[config.mk]
export PLATFORM = ihp-sg13g2
export DESIGN_NAME = mem_arbiter_flat
export DESIGN_NICKNAME = d
export VERILOG_FILES = /design/src/rtl/mem_arbiter_if.sv /design/src/rtl/mem_arbiter.sv /design/src/flat_wrapper.sv
export SDC_FILE = /design/constraint.sdc
export NUM_CORES = 1
export LEC_CHECK = 0
export ABC_AREA = 0
export BUFFER_PORTS_ARGS = -buffer_cell sg13g2_buf_2
export CORE_ASPECT_RATIO = 1.4
export CORE_UTILIZATION = 40
export DETAILED_ROUTE_END_ITERATION = 10
export PLACE_DENSITY = 0.64
export RECOVER_POWER = 50
export SLEW_MARGIN = 20
export SYNTH_ARGS = -nofsm -noshare
export SYNTH_HDL_FRONTEND = slang
export SYNTH_SLANG_ARGS = --single-unit
[constraint.sdc]
create_clock -name clk -period 1.7 [get_ports clk]
set_clock_uncertainty 0.1 [all_clocks]
set_input_delay 0.34 -clock clk [delete_from_list [all_inputs] [get_ports clk]]
set_output_delay 0.34 -clock clk [all_outputs]
set_load 0.01 [all_outputs]
[src/rtl/mem_arbiter_if.sv]
// Two CPU request ports plus the byte-wide memory bus, grouped for the arbiter.
// The slave view is the arbiter; the master view is its environment (requesters and memory).
interface mem_arbiter_if #(
    parameter int ADDR_WIDTH = 16,
    parameter int DATA_WIDTH = 8
);
    localparam int WORD_WIDTH = 2 * DATA_WIDTH;

    logic                  req0;
    logic                  req1;
    logic                  we0;
    logic                  we1;
    logic                  word0;
    logic                  word1;
    logic [ADDR_WIDTH-1:0] addr0;
    logic [ADDR_WIDTH-1:0] addr1;
    logic [WORD_WIDTH-1:0] wdata0;
    logic [WORD_WIDTH-1:0] wdata1;
    logic                  done0;
    logic                  done1;
    logic [WORD_WIDTH-1:0] rdata0;
    logic [WORD_WIDTH-1:0] rdata1;
    logic                  memWrite;
    logic [ADDR_WIDTH-1:0] memAddress;
    logic [DATA_WIDTH-1:0] memValue;
    logic [DATA_WIDTH-1:0] memReadValue;

    modport master (
        output req0, req1, we0, we1, word0, word1, addr0, addr1, wdata0, wdata1,
        input  done0, done1, rdata0, rdata1,
        input  memWrite, memAddress, memValue,
        output memReadValue
    );

    modport slave (
        input  req0, req1, we0, we1, word0, word1, addr0, addr1, wdata0, wdata1,
        output done0, done1, rdata0, rdata1,
        output memWrite, memAddress, memValue,
        input  memReadValue
    );
endinterface

[src/rtl/mem_arbiter.sv]
// Round-robin arbiter between instruction-fetch (port 0) and load/store (port 1) for the
// single-port byte memory; 16-bit accesses are split into two big-endian byte accesses.
module mem_arbiter #(
    parameter int ADDR_WIDTH = 16,
    parameter int DATA_WIDTH = 8
) (
    input  logic         clk,
    input  logic         reset_n,
    mem_arbiter_if.slave bus
);
    localparam int WORD_WIDTH = 2 * DATA_WIDTH;

    typedef enum logic [2:0] {
        IDLE,
        XFER0,
        XFER1,
        CAPTURE,
        RESP
    } state_t;

    state_t                state;
    state_t                stateNext;
    logic                  grant;
    logic                  grantNext;
    logic                  lastGrant;
    logic                  lastGrantNext;
    logic [ADDR_WIDTH-1:0] addrLat;
    logic [ADDR_WIDTH-1:0] addrLatNext;
    logic                  weLat;
    logic                  weLatNext;
    logic                  wordLat;
    logic                  wordLatNext;
    logic [WORD_WIDTH-1:0] wdataLat;
    logic [WORD_WIDTH-1:0] wdataLatNext;
    logic [DATA_WIDTH-1:0] hiByte;
    logic [DATA_WIDTH-1:0] hiByteNext;

    logic                  memWriteNext;
    logic [ADDR_WIDTH-1:0] memAddressNext;
    logic [DATA_WIDTH-1:0] memValueNext;
    logic                  done0Next;
    logic                  done1Next;
    logic [WORD_WIDTH-1:0] rdata0Next;
    logic [WORD_WIDTH-1:0] rdata1Next;

    logic                  selPort;
    logic [ADDR_WIDTH-1:0] selAddr;
    logic                  selWe;
    logic                  selWord;
    logic [WORD_WIDTH-1:0] selWdata;
    logic [WORD_WIDTH-1:0] readWord;

    // On a tie the port that did not win last time is chosen.
    assign selPort  = (bus.req0 && bus.req1) ? ~lastGrant : bus.req1;
    assign selAddr  = selPort ? bus.addr1  : bus.addr0;
    assign selWe    = selPort ? bus.we1    : bus.we0;
    assign selWord  = selPort ? bus.word1  : bus.word0;
    assign selWdata = selPort ? bus.wdata1 : bus.wdata0;

    // The high byte of a word read is parked in hiByte so rdata only changes at completion.
    assign readWord = {wordLat ? hiByte : {DATA_WIDTH{1'b0}}, bus.memReadValue};

    always_ff @(posedge clk) begin
        if (!reset_n) begin
            state          <= IDLE;
            grant          <= 1'b0;
            lastGrant      <= 1'b1;
            addrLat        <= '0;
            weLat          <= 1'b0;
            wordLat        <= 1'b0;
            wdataLat       <= '0;
            hiByte         <= '0;
            bus.memWrite   <= 1'b0;
            bus.memAddress <= '0;
            bus.memValue   <= '0;
            bus.done0      <= 1'b0;
            bus.done1      <= 1'b0;
            bus.rdata0     <= '0;
            bus.rdata1     <= '0;
        end else begin
            state          <= stateNext;
            grant          <= grantNext;
            lastGrant      <= lastGrantNext;
            addrLat        <= addrLatNext;
            weLat          <= weLatNext;
            wordLat        <= wordLatNext;
            wdataLat       <= wdataLatNext;
            hiByte         <= hiByteNext;
            bus.memWrite   <= memWriteNext;
            bus.memAddress <= memAddressNext;
            bus.memValue   <= memValueNext;
            bus.done0      <= done0Next;
            bus.done1      <= done1Next;
            bus.rdata0     <= rdata0Next;
            bus.rdata1     <= rdata1Next;
        end
    end

    // Outputs are registered, so each branch computes what the bus shows in the state being entered.
    always_comb begin
        stateNext      = state;
        grantNext      = grant;
        lastGrantNext  = lastGrant;
        addrLatNext    = addrLat;
        weLatNext      = weLat;
        wordLatNext    = wordLat;
        wdataLatNext   = wdataLat;
        hiByteNext     = hiByte;
        memWriteNext   = 1'b0;
        memAddressNext = bus.memAddress;
        memValueNext   = bus.memValue;
        rdata0Next     = bus.rdata0;
        rdata1Next     = bus.rdata1;

        unique case (state)
            IDLE: begin
                if (bus.req0 || bus.req1) begin
                    stateNext      = XFER0;
                    grantNext      = selPort;
                    addrLatNext    = selAddr;
                    weLatNext      = selWe;
                    wordLatNext    = selWord;
                    wdataLatNext   = selWdata;
                    memAddressNext = selAddr;
                    if (selWe) begin
                        memWriteNext = 1'b1;
                        memValueNext = selWord ? selWdata[WORD_WIDTH-1:DATA_WIDTH]
                                               : selWdata[DATA_WIDTH-1:0];
                    end
                end
            end
            XFER0: begin
                if (wordLat) begin
                    stateNext      = XFER1;
                    memAddressNext = addrLat + ADDR_WIDTH'(1);
                    if (weLat) begin
                        memWriteNext = 1'b1;
                        memValueNext = wdataLat[DATA_WIDTH-1:0];
                    end
                end else begin
                    stateNext = weLat ? RESP : CAPTURE;
                end
            end
            XFER1: begin
                if (weLat) begin
                    stateNext = RESP;
                end else begin
                    hiByteNext = bus.memReadValue;
                    stateNext  = CAPTURE;
                end
            end
            CAPTURE: begin
                stateNext = RESP;
                if (grant) rdata1Next = readWord;
                else       rdata0Next = readWord;
            end
            RESP: begin
                stateNext     = IDLE;
                lastGrantNext = grant;
            end
            default: stateNext = IDLE;
        endcase

        done0Next = (stateNext == RESP) && !grantNext;
        done1Next = (stateNext == RESP) && grantNext;
    end
endmodule
[src/flat_wrapper.sv]
// flat-port wrapper written by rule: the top's interface ports become plain ports
module mem_arbiter_flat 
#(
    parameter int ADDR_WIDTH = 16,
    parameter int DATA_WIDTH = 8
)
  (clk, reset_n, bus_req0, bus_req1, bus_we0, bus_we1, bus_word0, bus_word1, bus_addr0, bus_addr1, bus_wdata0, bus_wdata1, bus_done0, bus_done1, bus_rdata0, bus_rdata1, bus_memWrite, bus_memAddress, bus_memValue, bus_memReadValue);
  mem_arbiter_if #(.ADDR_WIDTH(ADDR_WIDTH), .DATA_WIDTH(DATA_WIDTH)) bus_i ();
  input  logic clk;
  input  logic reset_n;
  input wire logic [$bits(bus_i.req0)-1:0] bus_req0;
  input wire logic [$bits(bus_i.req1)-1:0] bus_req1;
  input wire logic [$bits(bus_i.we0)-1:0] bus_we0;
  input wire logic [$bits(bus_i.we1)-1:0] bus_we1;
  input wire logic [$bits(bus_i.word0)-1:0] bus_word0;
  input wire logic [$bits(bus_i.word1)-1:0] bus_word1;
  input wire logic [$bits(bus_i.addr0)-1:0] bus_addr0;
  input wire logic [$bits(bus_i.addr1)-1:0] bus_addr1;
  input wire logic [$bits(bus_i.wdata0)-1:0] bus_wdata0;
  input wire logic [$bits(bus_i.wdata1)-1:0] bus_wdata1;
  output wire logic [$bits(bus_i.done0)-1:0] bus_done0;
  output wire logic [$bits(bus_i.done1)-1:0] bus_done1;
  output wire logic [$bits(bus_i.rdata0)-1:0] bus_rdata0;
  output wire logic [$bits(bus_i.rdata1)-1:0] bus_rdata1;
  output wire logic [$bits(bus_i.memWrite)-1:0] bus_memWrite;
  output wire logic [$bits(bus_i.memAddress)-1:0] bus_memAddress;
  output wire logic [$bits(bus_i.memValue)-1:0] bus_memValue;
  input wire logic [$bits(bus_i.memReadValue)-1:0] bus_memReadValue;
  assign bus_i.req0 = bus_req0;
  assign bus_i.req1 = bus_req1;
  assign bus_i.we0 = bus_we0;
  assign bus_i.we1 = bus_we1;
  assign bus_i.word0 = bus_word0;
  assign bus_i.word1 = bus_word1;
  assign bus_i.addr0 = bus_addr0;
  assign bus_i.addr1 = bus_addr1;
  assign bus_i.wdata0 = bus_wdata0;
  assign bus_i.wdata1 = bus_wdata1;
  assign bus_done0 = bus_i.done0;
  assign bus_done1 = bus_i.done1;
  assign bus_rdata0 = bus_i.rdata0;
  assign bus_rdata1 = bus_i.rdata1;
  assign bus_memWrite = bus_i.memWrite;
  assign bus_memAddress = bus_i.memAddress;
  assign bus_memValue = bus_i.memValue;
  assign bus_i.memReadValue = bus_memReadValue;
  mem_arbiter #(.ADDR_WIDTH(ADDR_WIDTH), .DATA_WIDTH(DATA_WIDTH)) u_core (.clk(clk), .reset_n(reset_n), .bus(bus_i));
endmodule
[ihp-sg13g2_excerpts/config.mk]
# Excerpt of ihp-sg13g2/config.mk
# The design's config.mk overrides what is set with ?=.
export DONT_USE_CELLS += \
sg13g2_lgcp_1 \
sg13g2_sighold \
sg13g2_slgcp_1 \
sg13g2_dfrbp_2
export IO_PLACER_V ?= Metal2
export IO_PLACER_H ?= Metal3
export CORE_MARGIN ?= 17.5
export PLACE_DENSITY ?= 0.65
export MIN_ROUTING_LAYER    ?= Metal2
export MAX_ROUTING_LAYER    ?= Metal5
[ihp-sg13g2_excerpts/tech.lef]
# Excerpt of ihp-sg13g2/lef/sg13g2_tech.lef
LAYER Metal1
  TYPE ROUTING ;
  DIRECTION HORIZONTAL ;
  PITCH 0.42 ;
  WIDTH 0.16 ;
END Metal1
LAYER Metal2
  TYPE ROUTING ;
  DIRECTION VERTICAL ;
  PITCH 0.48 ;
  WIDTH 0.20 ;
END Metal2
LAYER Metal3
  TYPE ROUTING ;
  DIRECTION HORIZONTAL ;
  PITCH 0.42 ;
  WIDTH 0.20 ;
END Metal3
LAYER Metal4
  TYPE ROUTING ;
  DIRECTION VERTICAL ;
  PITCH 0.48 ;
  WIDTH 0.20 ;
END Metal4
LAYER Metal5
  TYPE ROUTING ;
  DIRECTION HORIZONTAL ;
  PITCH 0.42 ;
  WIDTH 0.20 ;
END Metal5
# Excerpt of ihp-sg13g2/lef/sg13g2_stdcell.lef
SITE CoreSite
  CLASS CORE ;
  SIZE 0.48 BY 3.78 ;
END CoreSite
[ihp-sg13g2_excerpts/setRC.tcl]
# Excerpt of ihp-sg13g2/setRC.tcl
# kohm/um and pF/um, for estimates until the routed wires are extracted.
set_layer_rc -layer Metal2 -resistance 2.53519E-03 -capacitance 1.69121E-04
set_layer_rc -layer Metal3 -resistance 1.54329E-03 -capacitance 1.82832E-04
set_layer_rc -layer Metal4 -resistance 6.31424E-04 -capacitance 1.66454E-04
set_layer_rc -layer Metal5 -resistance 6.84051E-04 -capacitance 8.57431E-05
set_wire_rc -signal -resistance 2.07259E-03 -capacitance 1.73072E-04
set_wire_rc -clock -resistance 2.48603E-03 -capacitance 1.44812E-04
[ihp-sg13g2_excerpts/cells.lib]
/* Excerpt of the cell library that the flow read, with its values unchanged. Cells: for some kinds
   of gate, the type with the most total area after synthesis of run 1. It also covers part of the
   worst setup path after layout of run 1. Some of that path's arcs have their delay table, with
   only the index points near the path's slews and loads. Where several tables fit an arc's edges,
   the slowest sets its delay; tables that set no delay on this path are left out. Everything else
   is left out. */
/* ihp-sg13g2/lib/sg13g2_stdcell_typ_1p20V_25C.lib */
library (sg13g2_stdcell_typ_1p20V_25C) {
  delay_model : table_lookup;
  capacitive_load_unit (1,pf);
  leakage_power_unit : "1pW";
  time_unit : "1ns";
  voltage_unit : "1V";
  input_threshold_pct_fall : 50;
  input_threshold_pct_rise : 50;
  nom_temperature : 25;
  nom_voltage : 1.2;
  output_threshold_pct_fall : 50;
  output_threshold_pct_rise : 50;
  slew_lower_threshold_pct_fall : 20;
  slew_lower_threshold_pct_rise : 20;
  slew_upper_threshold_pct_fall : 80;
  slew_upper_threshold_pct_rise : 80;
  operating_conditions (sg13g2_stdcell_typ_1p20V_25C) {
    process : 1;
    temperature : 25;
    voltage : 1.2;
  }
  lu_table_template (TIMING_DELAY_7x7ds1) {
    variable_1 : input_net_transition;
    variable_2 : total_output_net_capacitance;
  }
  cell (sg13g2_a21oi_1) {
    area : 9.072;
    cell_leakage_power : 114.477;
    pin (Y) {
      direction : "output";
      function : "!((A1*A2)+B1)";
      max_capacitance : 0.3;
    }
    pin (A1) {
      direction : "input";
      capacitance : 0.00301392;
      rise_capacitance : 0.00298592;
      fall_capacitance : 0.00304192;
    }
    pin (A2) {
      direction : "input";
      capacitance : 0.00304949;
      rise_capacitance : 0.00309582;
      fall_capacitance : 0.00300316;
    }
    pin (B1) {
      direction : "input";
      capacitance : 0.00287829;
      rise_capacitance : 0.0029488;
      fall_capacitance : 0.00280779;
    }
  }
  cell (sg13g2_buf_2) {
    area : 9.072;
    pin (X) {
      direction : "output";
      function : "A";
      max_capacitance : 0.6;
      timing () {
        related_pin : "A";
        timing_sense : positive_unate;
        timing_type : combinational;
        cell_fall (TIMING_DELAY_7x7ds1) {
          index_1 ("0.0966, 0.174");
          index_2 ("0.001, 0.0468, 0.078");
          values ( \
            "0.0973287, 0.160149, 0.195372", \
            "0.121182, 0.185907, 0.221283" \
          );
        }
      }
    }
    pin (A) {
      direction : "input";
      capacitance : 0.00261926;
      rise_capacitance : 0.002663;
      fall_capacitance : 0.00257552;
    }
  }
  cell (sg13g2_dfrbpq_1) {
    area : 48.9888;
    cell_leakage_power : 510.516;
    pin (Q) {
      direction : "output";
      function : "IQ";
      max_capacitance : 0.3;
      timing () {
        related_pin : "CLK";
        timing_sense : non_unate;
        timing_type : rising_edge;
        cell_fall (TIMING_DELAY_7x7ds1) {
          index_1 ("0.0186, 0.0966");
          index_2 ("0.0234, 0.039");
          values ( \
            "0.209118, 0.243731", \
            "0.246853, 0.281603" \
          );
        }
      }
    }
    pin (CLK) {
      direction : "input";
      capacitance : 0.00276968;
      rise_capacitance : 0.00296935;
      fall_capacitance : 0.00253673;
    }
    pin (D) {
      direction : "input";
      capacitance : 0.00141962;
      rise_capacitance : 0.00140953;
      fall_capacitance : 0.00142972;
    }
    pin (RESET_B) {
      direction : "input";
      capacitance : 0.00508666;
      rise_capacitance : 0.00509659;
      fall_capacitance : 0.00507838;
    }
    ff (IQ,IQN) {
      clear : "RESET_B'";
      clocked_on : "CLK";
      next_state : "D";
    }
  }
  cell (sg13g2_mux2_1) {
    area : 18.144;
    cell_leakage_power : 246.339;
    pin (X) {
      direction : "output";
      function : "(!S*A0)+(S*A1)";
      max_capacitance : 0.3;
    }
    pin (A0) {
      direction : "input";
      capacitance : 0.00278055;
      rise_capacitance : 0.00282301;
      fall_capacitance : 0.00273808;
    }
    pin (A1) {
      direction : "input";
      capacitance : 0.00288461;
      rise_capacitance : 0.0029269;
      fall_capacitance : 0.00284232;
    }
    pin (S) {
      direction : "input";
      capacitance : 0.00505031;
      rise_capacitance : 0.00509659;
      fall_capacitance : 0.00500403;
    }
  }
  cell (sg13g2_nand2_1) {
    area : 7.2576;
    cell_leakage_power : 81.2456;
    pin (Y) {
      direction : "output";
      function : "!(A*B)";
      max_capacitance : 0.3;
      timing () {
        related_pin : "B";
        timing_sense : negative_unate;
        timing_type : combinational;
        cell_rise (TIMING_DELAY_7x7ds1) {
          index_1 ("0.0966, 0.174");
          index_2 ("0.001, 0.0234");
          values ( \
            "0.0522366, 0.133473", \
            "0.0659379, 0.1681" \
          );
        }
      }
    }
    pin (A) {
      direction : "input";
      capacitance : 0.00288593;
      rise_capacitance : 0.00292764;
      fall_capacitance : 0.00284422;
    }
    pin (B) {
      direction : "input";
      capacitance : 0.00297812;
      rise_capacitance : 0.00309603;
      fall_capacitance : 0.0028602;
    }
  }
  cell (sg13g2_nor2_1) {
    area : 7.2576;
    cell_leakage_power : 82.9235;
    pin (Y) {
      direction : "output";
      function : "!(A+B)";
      max_capacitance : 0.3;
      timing () {
        related_pin : "B";
        timing_sense : negative_unate;
        timing_type : combinational;
        cell_rise (TIMING_DELAY_7x7ds1) {
          index_1 ("0.0186, 0.0966, 0.174");
          index_2 ("0.001, 0.0234");
          values ( \
            "0.0354437, 0.167884", \
            "0.0583183, 0.203188", \
            "0.0706742, 0.236449" \
          );
        }
      }
    }
    pin (A) {
      direction : "input";
      capacitance : 0.00304068;
      rise_capacitance : 0.00301218;
      fall_capacitance : 0.00306918;
    }
    pin (B) {
      direction : "input";
      capacitance : 0.00291906;
      rise_capacitance : 0.00299277;
      fall_capacitance : 0.00284534;
    }
  }
  cell (sg13g2_o21ai_1) {
    area : 9.072;
    pin (Y) {
      direction : "output";
      function : "!((A1+A2)*B1)";
      max_capacitance : 0.3;
      timing () {
        related_pin : "B1";
        timing_sense : negative_unate;
        timing_type : combinational;
        when : "(!A1 * A2)";
        cell_fall (TIMING_DELAY_7x7ds1) {
          index_1 ("0.0186, 0.0966, 0.174");
          index_2 ("0.001, 0.0234");
          values ( \
            "0.0305325, 0.125421", \
            "0.0513187, 0.164905", \
            "0.0623565, 0.198658" \
          );
        }
      }
    }
    pin (A1) {
      direction : "input";
      capacitance : 0.00337155;
      rise_capacitance : 0.00346418;
      fall_capacitance : 0.00327892;
    }
    pin (A2) {
      direction : "input";
      capacitance : 0.0033406;
      rise_capacitance : 0.00352754;
      fall_capacitance : 0.00315366;
    }
    pin (B1) {
      direction : "input";
      capacitance : 0.00320963;
      rise_capacitance : 0.00329962;
      fall_capacitance : 0.00311964;
    }
  }
}
== The excerpt's cells in the synthesized netlist of run 1 ==
Instances and area
  dfrbpq_1: count 98, total area 4800.9 µm²
  mux2_1: count 36, total area 653.2 µm²
  a21oi_1: count 55, total area 499.0 µm²
  nand2_1: count 51, total area 370.1 µm²
  nor2_1: count 50, total area 362.9 µm²
  o21ai_1: count 40, total area 362.9 µm²
  buf_2: count 13, total area 117.9 µm²
  other types (30): count 236, total area 2690.5 µm²
  total: count 579, total area 9857.4 µm²

== Worst setup path after layout of run 1, arc by arc ==
Extracted parasitics: loads include the wires, and delays are computed at the effective capacitance, not at the whole load.
Launch
  kind: register -> register
  launch clock arrival: 0.2939 ns
Arcs
  dfrbpq_1: pins CLK -> Q, edges rise -> fall, input wire delay 0.0000 ns, input transition 0.0295 ns, load capacitance 0.0326 pF, arc delay 0.2344 ns, output arrival 0.5283 ns
  buf_1: pins A -> X, edges fall -> fall, input wire delay 0.0005 ns, input transition 0.1052 ns, load capacitance 0.0169 pF, arc delay 0.1280 ns, output arrival 0.6568 ns
  nor3_1: pins A -> Y, edges fall -> rise, input wire delay 0.0002 ns, input transition 0.0620 ns, load capacitance 0.0089 pF, arc delay 0.1611 ns, output arrival 0.8181 ns
  o21ai_1: pins B1 -> Y, edges rise -> fall, input wire delay 0.0000 ns, input transition 0.1600 ns, load capacitance 0.0108 pF, arc delay 0.1180 ns, output arrival 0.9361 ns
  buf_1: pins A -> X, edges fall -> fall, input wire delay 0.0001 ns, input transition 0.0945 ns, load capacitance 0.0390 pF, arc delay 0.1758 ns, output arrival 1.1120 ns
  buf_2: pins A -> X, edges fall -> fall, input wire delay 0.0009 ns, input transition 0.1260 ns, load capacitance 0.0204 pF, arc delay 0.1331 ns, output arrival 1.2460 ns
  buf_1: pins A -> X, edges fall -> fall, input wire delay 0.0002 ns, input transition 0.0456 ns, load capacitance 0.0313 pF, arc delay 0.1371 ns, output arrival 1.3834 ns
  nand2_1: pins B -> Y, edges fall -> rise, input wire delay 0.0007 ns, input transition 0.1026 ns, load capacitance 0.0074 pF, arc delay 0.0770 ns, output arrival 1.4610 ns
  o21ai_1: pins B1 -> Y, edges rise -> fall, input wire delay 0.0001 ns, input transition 0.0566 ns, load capacitance 0.0043 pF, arc delay 0.0560 ns, output arrival 1.5170 ns
  nor2_1: pins B -> Y, edges fall -> rise, input wire delay 0.0000 ns, input transition 0.0562 ns, load capacitance 0.0031 pF, arc delay 0.0592 ns, output arrival 1.5763 ns
At the end point
  arrival time: 1.5764 ns
  required time: 1.7731 ns
  setup slack: 0.1967 ns

==> flow_summary.toml, run 1 <==
[outcome]
status = "finished with violations"
violations = "fanout limit"

[yosys]
netlist_area_sq_mm = 0.00986
postSynthAreaPerCell_sq_um = 17.0
ys_warn_count = 1
ys_seq_area_frac = 0.487
synth_cell_types = 37
synth_cells = 579
ys_ff_latch = 98
synth_flop_cell = "dfrbpq_1"

[final_layout]
final-instance-count-excl-fill = 857
utilization = 0.513
diodes = 0
nets = 925
drive_above_1_share = 0.132
area_delta_synth_final_pct = 24.6
post-route-cell-area_sq_mm = 0.0123
layout_commonest_cell = "buf_1"
most-common-layout-cells = "121 x buf_1, 98 x dfrbpq_1, 98 x tiehi, 83 x buf_2, 56 x a21oi_1"
n_fill_cell = 1432

[cts]
htreeDepth = 4
clk_path_buf_depth = 2
path_clk_slew_ns = 0.03
postCtsHoldBufs = 0
post_cts_resized = 0
cts_buffers = 17
cts_tree = "done"
cts_setup_buffers = 0
insertion_delay_ns = 0.30
cts_sinks = 98
cts-root-buf = "buf_8"

[global_routing]
grt_max_degree = 17
grt_overflow = 0
track_usage = 0.0803
antenna_found_initial = 0
grt_pass1_vias = 4925
grt_pass1_wl_um = 33600

[worst_setup_path]
timing.reg2reg.setup_slack_ns = 0.20
r2r-end = "u_core.addrLat[8]$_SDFFE_PN0P_"
worstSetupStartpointType = "flop"
end_kind = "flop"
worstPathArrival_ns = 1.58
crit_path_top_delay_cell = "dfrbpq_1"
required_ns = 1.77
crit_buf_inv = 4
cp.depth = 9
worstReg2RegStart = "u_core.state[0]$_SDFF_PN0_"
worstSetupPathType = "flop to flop"
r2r_cells = 9
critPathTopFamily = "buffers and inverters"
critPathMaxStageDelay_ns = 0.23
crit_chain = "buf_1 -> nor3_1 -> o21ai_1 -> buf_1 -> buf_2 -> buf_1 -> nand2_1 -> o21ai_1 -> nor2_1"
crit_fanout = 7
crit_top_cell = "buf_1"

[job]
cap_violations = 0

[floorplan]
rows = 48
io_pins = 139
start_util = 0.412
coreArea_sq_mm = 0.0240
dieArea_sq_mm = 0.0370
taps = 0
die_width_um = 168
die_y_um = 221

[timing]
finalSetupViolations = 0
drv_fanout = 1
worst_pin_slew_ns = 0.330
rsz0062_at_grt = "no"
relSlewSlack = 0.869
layout_setup_ws_ns = 0.197
fmax_ghz = 0.665
hold_viol_final = 0
tns_ns = 0
final.period_utilization = 0.884
slew_violations = 0
whs_ns = 0.135
finalCriticalPeriod_ns = 1.50

[power_and_ir_drop]
power.leakage_nw = 781
p_total_mw = 8.09
power_density_mw_per_mm2 = 659
irDropWorstVdd_uv = 7880

[routing]
avgRoutedWirePerCell_um = 25.1
post_drt_via_cell_ratio = 5.54
drt-total-wl_um = 21500
drtAntennaViolNets = 0
vias = 4748
route.detailed.drc = 0
dr.pass1.iters = 4
first_iter_violations = 184

[placed_design]
place_congestion = 0.540
hpwl_um = 17600
placed_cell_area_sq_mm = 0.0116
port_buffers = 138
place_ws_ns = 0.161
placed_cells = 826

[hold_path]
min_path_cells = 3
hold_class = "input port to flop"
holdPathEnd = "u_core.bus.rdata1[6]$_SDFFE_PN0P_"
hp-start = "bus_memReadValue[6]"
flip-flops by register name, summed over array words and instances (netlist names), 3 cells and up:
signal                 cells
u_core.hiByte              8
u_core.wdataLat            8
u_core.bus.rdata1         16
u_core.addrLat            16
u_core.bus.memValue        8
u_core.state               3
u_core.bus.rdata0         16
u_core.bus.memAddress     16
tightest hold or removal path, stage by stage:
cell and delay (ns):
buf_2 0.07, nand2_1 0.04, a21oi_1 0.05
worst max-delay path by stage:
stage | slack [ns] | startpoint | endpoint
after floorplan | 0.45 | bus_req0 | u_core.bus.memValue[2]$_SDFFE_PN0P_
after global placement | 0.20 | bus_req0 | u_core.bus.memValue[2]$_SDFFE_PN0P_
after detailed placement | 0.16 | bus_req0 | u_core.bus.memValue[2]$_SDFFE_PN0P_
after CTS | 0.24 | u_core.addrLat[0]$_SDFFE_PN0P_ | u_core.bus.memAddress[10]$_SDFFE_PN0P_
after global routing | 0.08 | u_core.state[1]$_SDFF_PN0_ | u_core.bus.rdata0[8]$_SDFFE_PN0P_
final | 0.20 | u_core.state[0]$_SDFF_PN0_ | u_core.addrLat[8]$_SDFFE_PN0P_
layer usage:
| metal | vias up | routed length [um] | track usage |
|---|---|---|---|
| Metal5 | - | 0 | 0 |
| Metal4 | 0 | 771 | 0.00298 |
| Metal3 | 111 | 8740 | 0.114 |
| Metal2 | 2118 | 12000 | 0.218 |
| Metal1 | 2519 | - | - |
power by group:
part	internal (mW)	switching, mW
clock network	1.43	0.705
registers	3.85	0.254
logic	0.737	1.11
total	6.02	2.07
synthesized netlist by cell type (18+ instances only):
library cell   n  share of area
dfrbpq_1      98           0.49
nand2b_1      18          0.017
nor3_1        18          0.017
o21ai_1       40          0.037
and2_1        27          0.025
nor2_1        50          0.037
buf_1         20          0.015
a21oi_1       55          0.051
nor2b_1       18          0.017
nand2_1       51          0.038
mux2_1        36          0.066
a221oi_1      24          0.035
layout make-up:
| class | count | area (sq um) | share of cell area |
|---|---|---|---|
| Sequential cell | 98 | 4800 | 0.391 |
| Multi-Input combinational cell | 408 | 4190 | 0.342 |
| Timing Repair Buffer | 205 | 1650 | 0.135 |
| Clock buffer | 17 | 749 | 0.0610 |
| Tie cell | 98 | 711 | 0.0579 |
| Inverter | 17 | 92.5 | 0.00754 |
| Clock inverter | 14 | 76.2 | 0.00621 |
kinds of logic after synthesis:
logic type	count (synthesis)	share of synthesized area
AND/OR/NAND/NOR	224	0.195
AO/OA/AOI/OAI	128	0.133
flip-flops	98	0.487
buffers and inverters	72	0.0843
multiplexers	42	0.0784
XOR/XNOR	14	0.0206
other	1	0.000736
No activity file was read; power rests on OpenSTA's default activity.
==> run 2: changes to the inputs <==
--- a/config.mk
+++ b/config.mk
@@ -12,6 +12,7 @@
 export DETAILED_ROUTE_END_ITERATION = 10
 export PLACE_DENSITY = 0.64
 export RECOVER_POWER = 50
+export REMOVE_ABC_BUFFERS = 1
 export SLEW_MARGIN = 20
 export SYNTH_ARGS = -nofsm -noshare
 export SYNTH_HDL_FRONTEND = slang
==> flow_summary.toml, run 2 (synthesized netlist as in run 1, its figures left out) <==
[outcome]
status = "finished with violations"
violations = "fanout limit"

[timing]
fmax_ghz = 0.663
slew_violations = 0
whs_ns = 0.133
finalCriticalPeriod_ns = 1.51
final.period_utilization = 0.887
hold_viol_final = 0
drv_fanout = 1
rsz0062_at_grt = "no"
worst_pin_slew_ns = 0.354
finalSetupViolations = 0
relSlewSlack = 0.859
layout_setup_ws_ns = 0.193

[final_layout]
n_fill_cell = 1441
diodes = 0
layout_commonest_cell = "buf_1"
drive_above_1_share = 0.143
final-instance-count-excl-fill = 856
most-common-layout-cells = "114 x buf_1, 98 x dfrbpq_1, 98 x tiehi, 87 x buf_2, 55 x a21oi_1"
post-route-cell-area_sq_mm = 0.0123
nets = 924
area_delta_synth_final_pct = 25.0

[worst_setup_path]
required_ns = 1.76
crit_chain = "buf_2 -> nor3_2 -> or4_1 -> nor2_2 -> buf_1 -> nand2_1 -> a21oi_1"
crit_path_top_delay_cell = "dfrbpq_1"
critPathMaxStageDelay_ns = 0.26
end_kind = "flop"
worstPathArrival_ns = 1.57
crit_fanout = 8
worstSetupPathType = "flop to flop"
worstSetupStartpointType = "flop"

[power_and_ir_drop]
power_density_mw_per_mm2 = 659
irDropWorstVdd_uv = 8420
power.leakage_nw = 781
p_total_mw = 8.11

[global_routing]
antenna_found_initial = 0
grt_max_degree = 17
grt_pass1_vias = 4948
track_usage = 0.0765
grt_overflow = 0
grt_pass1_wl_um = 32100

[cts]
path_clk_slew_ns = 0.03
cts_buffers = 17
cts_setup_buffers = 0
postCtsHoldBufs = 0
clk_path_buf_depth = 2
cts_sinks = 98
cts_tree = "done"
post_cts_resized = 0
insertion_delay_ns = 0.29
cts-root-buf = "buf_8"
htreeDepth = 4

[routing]
vias = 4697
drtAntennaViolNets = 0
dr.pass1.iters = 4
drt-total-wl_um = 21000
post_drt_via_cell_ratio = 5.49
avgRoutedWirePerCell_um = 24.5
first_iter_violations = 161
route.detailed.drc = 0

[hold_path]
hold_class = "input port to flop"

[floorplan]
die_width_um = 168
die_y_um = 221
coreArea_sq_mm = 0.0240
taps = 0
dieArea_sq_mm = 0.0370
rows = 48
io_pins = 139
start_util = 0.412

[placed_design]
hpwl_um = 17100
place_ws_ns = 0.118
port_buffers = 138
placed_cells = 825
placed_cell_area_sq_mm = 0.0116
place_congestion = 0.536

[job]
cap_violations = 0
## run 2: cell type report
class,instances,area [sq um],share of cell area
Clock inverter,14,76.2,0.00619
Inverter,17,92.5,0.00751
Clock buffer,17,749,0.0608
Multi-Input combinational cell,408,4210,0.342
Tie cell,98,711,0.0577
Sequential cell,98,4800,0.390
Timing Repair Buffer,204,1680,0.136
## run 2: routing by layer
layer / GRT usage / vias up / wire length, um
Metal5: 0 / - / 0
Metal4: 0 / 0 / 415
Metal3: 0.120 / 71 / 9350
Metal2: 0.194 / 2105 / 11200
Metal1: - / 2521 / -
## run 2: path summary, 6_finish.rpt
check                                                      startpoint                               endpoint  slack (ns)  cells after the start
worst max-delay path                       u_core.state[0]$_SDFF_PN0_        u_core.wdataLat[4]$_SDFFE_PN0P_        0.19                      7
worst min-delay path                              bus_memReadValue[0]      u_core.bus.rdata1[0]$_SDFFE_PN0P_        0.13                      3
worst max register to register             u_core.state[0]$_SDFF_PN0_        u_core.wdataLat[4]$_SDFFE_PN0P_        0.19                      7
worst min register to register  u_core.bus.memAddress[4]$_SDFFE_PN0P_  u_core.bus.memAddress[4]$_SDFFE_PN0P_        0.19                      2
## run 2: stage by stage
step	utilization	setup TNS [ns]
floorplan	-	-4.52
global placement	0.485	0
detailed placement	0.485	0
CTS	0.519	0
global route	0.514	0
finish	0.514	0
## run 2: report_power, final
group	switching, mW	total, mW	internal [mW]
sequential	0.258	4.11	3.85
clock	0.704	2.14	1.43
combinational	1.12	1.87	0.747
## run 2: critical path: cells and delay by family (launching register included)
kind	cells	cell delay, ns
AO/OA/AOI/OAI	1	0.08
buffers and inverters	2	0.36
flip-flops	1	0.26
AND/OR/NAND/NOR	4	0.58
==> run 3: changes to the inputs <==
--- a/config.mk
+++ b/config.mk
@@ -6,7 +6,7 @@
 export NUM_CORES = 1
 export LEC_CHECK = 0
 export ABC_AREA = 0
-export BUFFER_PORTS_ARGS = -buffer_cell sg13g2_buf_2
+export BUFFER_PORTS_ARGS = -buffer_cell sg13g2_buf_4
 export CORE_ASPECT_RATIO = 1.4
 export CORE_UTILIZATION = 40
 export DETAILED_ROUTE_END_ITERATION = 10
==> flow_summary.toml, run 3 (synthesized netlist as in run 1, its figures left out) <==
[placed_design]
place_congestion = 0.526
hpwl_um = 17500
place_ws_ns = 0.159
port_buffers = 138

[worst_setup_path]
crit_buf_inv = 1
required_ns = 1.75
critPathMaxStageDelay_ns = 0.27
worstSetupStartpointType = "flop"
critPathTopFamily = "simple AND/OR/NAND/NOR gates"
end_kind = "flop"
crit_fanout = 8
crit_top_cell = "a221oi_1"
worstPathArrival_ns = 1.53
crit_chain = "nor2_1 -> and2_1 -> buf_1 -> a221oi_1 -> a221oi_1"
worstSetupPathType = "flop to flop"
crit_path_top_delay_cell = "and2_1"

[timing]
layout_setup_ws_ns = 0.211
hold_viol_final = 0
slew_violations = 0
rsz0062_at_grt = "no"
finalCriticalPeriod_ns = 1.49
finalSetupViolations = 0
final.period_utilization = 0.876
drv_fanout = 1
relSlewSlack = 0.855
fmax_ghz = 0.672
worst_pin_slew_ns = 0.363

[cts]
cts_sinks = 98
post_cts_resized = 0
cts_tree = "done"
cts_setup_buffers = 0
clk_path_buf_depth = 2
cts-root-buf = "buf_8"
htreeDepth = 4
insertion_delay_ns = 0.30
postCtsHoldBufs = 0
cts_buffers = 17
path_clk_slew_ns = 0.03

[final_layout]
utilization = 0.543
most-common-layout-cells = "98 x dfrbpq_1, 98 x tiehi, 84 x buf_1, 80 x buf_4, 56 x a21oi_1"
diodes = 0
register_area_sq_mm = 0.00480
nets = 924
multi_input_area_sq_mm = 0.00419
area_delta_synth_final_pct = 32.0
n_fill_cell = 1369
drive_above_1_share = 0.133

[power_and_ir_drop]
pwr-share-clk = 0.261
irDropWorstVdd_uv = 8190
power_frac_comb = 0.239
p_switching_mw = 2.07
internal_power_mw = 6.13
p_seq_frac = 0.500
power.leakage_nw = 754
power_density_mw_per_mm2 = 630
power_switching_share = 0.252

[floorplan]
dieArea_sq_mm = 0.0370
die_y_um = 221
rows = 48
die_width_um = 168
start_util = 0.412
io_pins = 139
coreArea_sq_mm = 0.0240
taps = 0

[job]
cap_violations = 0

[routing]
route.detailed.drc = 0
drtAntennaViolNets = 0
first_iter_violations = 237
avgRoutedWirePerCell_um = 25.0
vias = 4706
drt-total-wl_um = 21400
post_drt_via_cell_ratio = 5.50
dr.pass1.iters = 5

[global_routing]
track_usage = 0.0797
grt_pass1_wl_um = 33400
antenna_found_initial = 0
grt_pass1_vias = 5000
grt_max_degree = 17
grt_overflow = 0

[outcome]
violations = "fanout limit"
status = "finished with violations"

[hold_path]
hold_class = "input port to flop"
==> run 3: final timing paths <==
path | slack, ns | endpoint | cells after the start | start
max reg2reg | 0.21 | u_core.bus.memValue[2]$_SDFFE_PN0P_ | 5 | u_core.state[2]$_SDFF_PN0_
min reg2reg | 0.19 | u_core.bus.memAddress[5]$_SDFFE_PN0P_ | 2 | u_core.bus.memAddress[5]$_SDFFE_PN0P_
max | 0.21 | u_core.bus.memValue[2]$_SDFFE_PN0P_ | 5 | u_core.state[2]$_SDFF_PN0_
min | 0.11 | u_core.bus.rdata0[9]$_SDFFE_PN0P_ | 2 | reset_n
==> run 3: power groups by stage <==
stage | clock, mW | sequential (mW) | combinational, mW
after CTS | 2.18 | 4.12 | 2.07
after global placement | 0 | 4.13 | 2.03
after global routing | 2.25 | 4.15 | 2.19
final | 2.14 | 4.10 | 1.96
after floorplan | 0 | 4.14 | 1.08
after detailed placement | 0 | 4.15 | 2.06
==> run 3: area by class of cell <==
| cell class | instances | share of cell area |
|---|---|---|
| Clock buffer | 17 | 0.0576 |
| Clock inverter | 14 | 0.00586 |
| Inverter | 17 | 0.00711 |
| Multi-Input combinational cell | 408 | 0.323 |
| Sequential cell | 98 | 0.369 |
| Tie cell | 98 | 0.0547 |
| Timing Repair Buffer | 204 | 0.183 |
==> run 3: through the flow <==
step	cell area [sq um]	hold WS, ns	power, mW	TNS (ns)	instances
detailed placement	12400	0.186	6.20	0	825
floorplan	9820	0.178	5.22	-4.52	621
CTS	13200	0.0850	8.36	0	856
global route	13000	0.0892	8.59	0	856
finish	13000	0.115	8.19	0	856
global placement	12400	0.191	6.17	0	825
==> run 3: layer usage <==
| layer | up-vias | wire, um | share of wire | global-route usage |
|---|---|---|---|---|
| Metal5 | - | 0 | 0 | 0 |
| Metal4 | 0 | 408 | 0.019 | 0 |
| Metal2 | 2118 | 11800 | 0.55 | 0.208 |
| Metal1 | 2520 | - | - | - |
| Metal3 | 68 | 9260 | 0.43 | 0.121 |
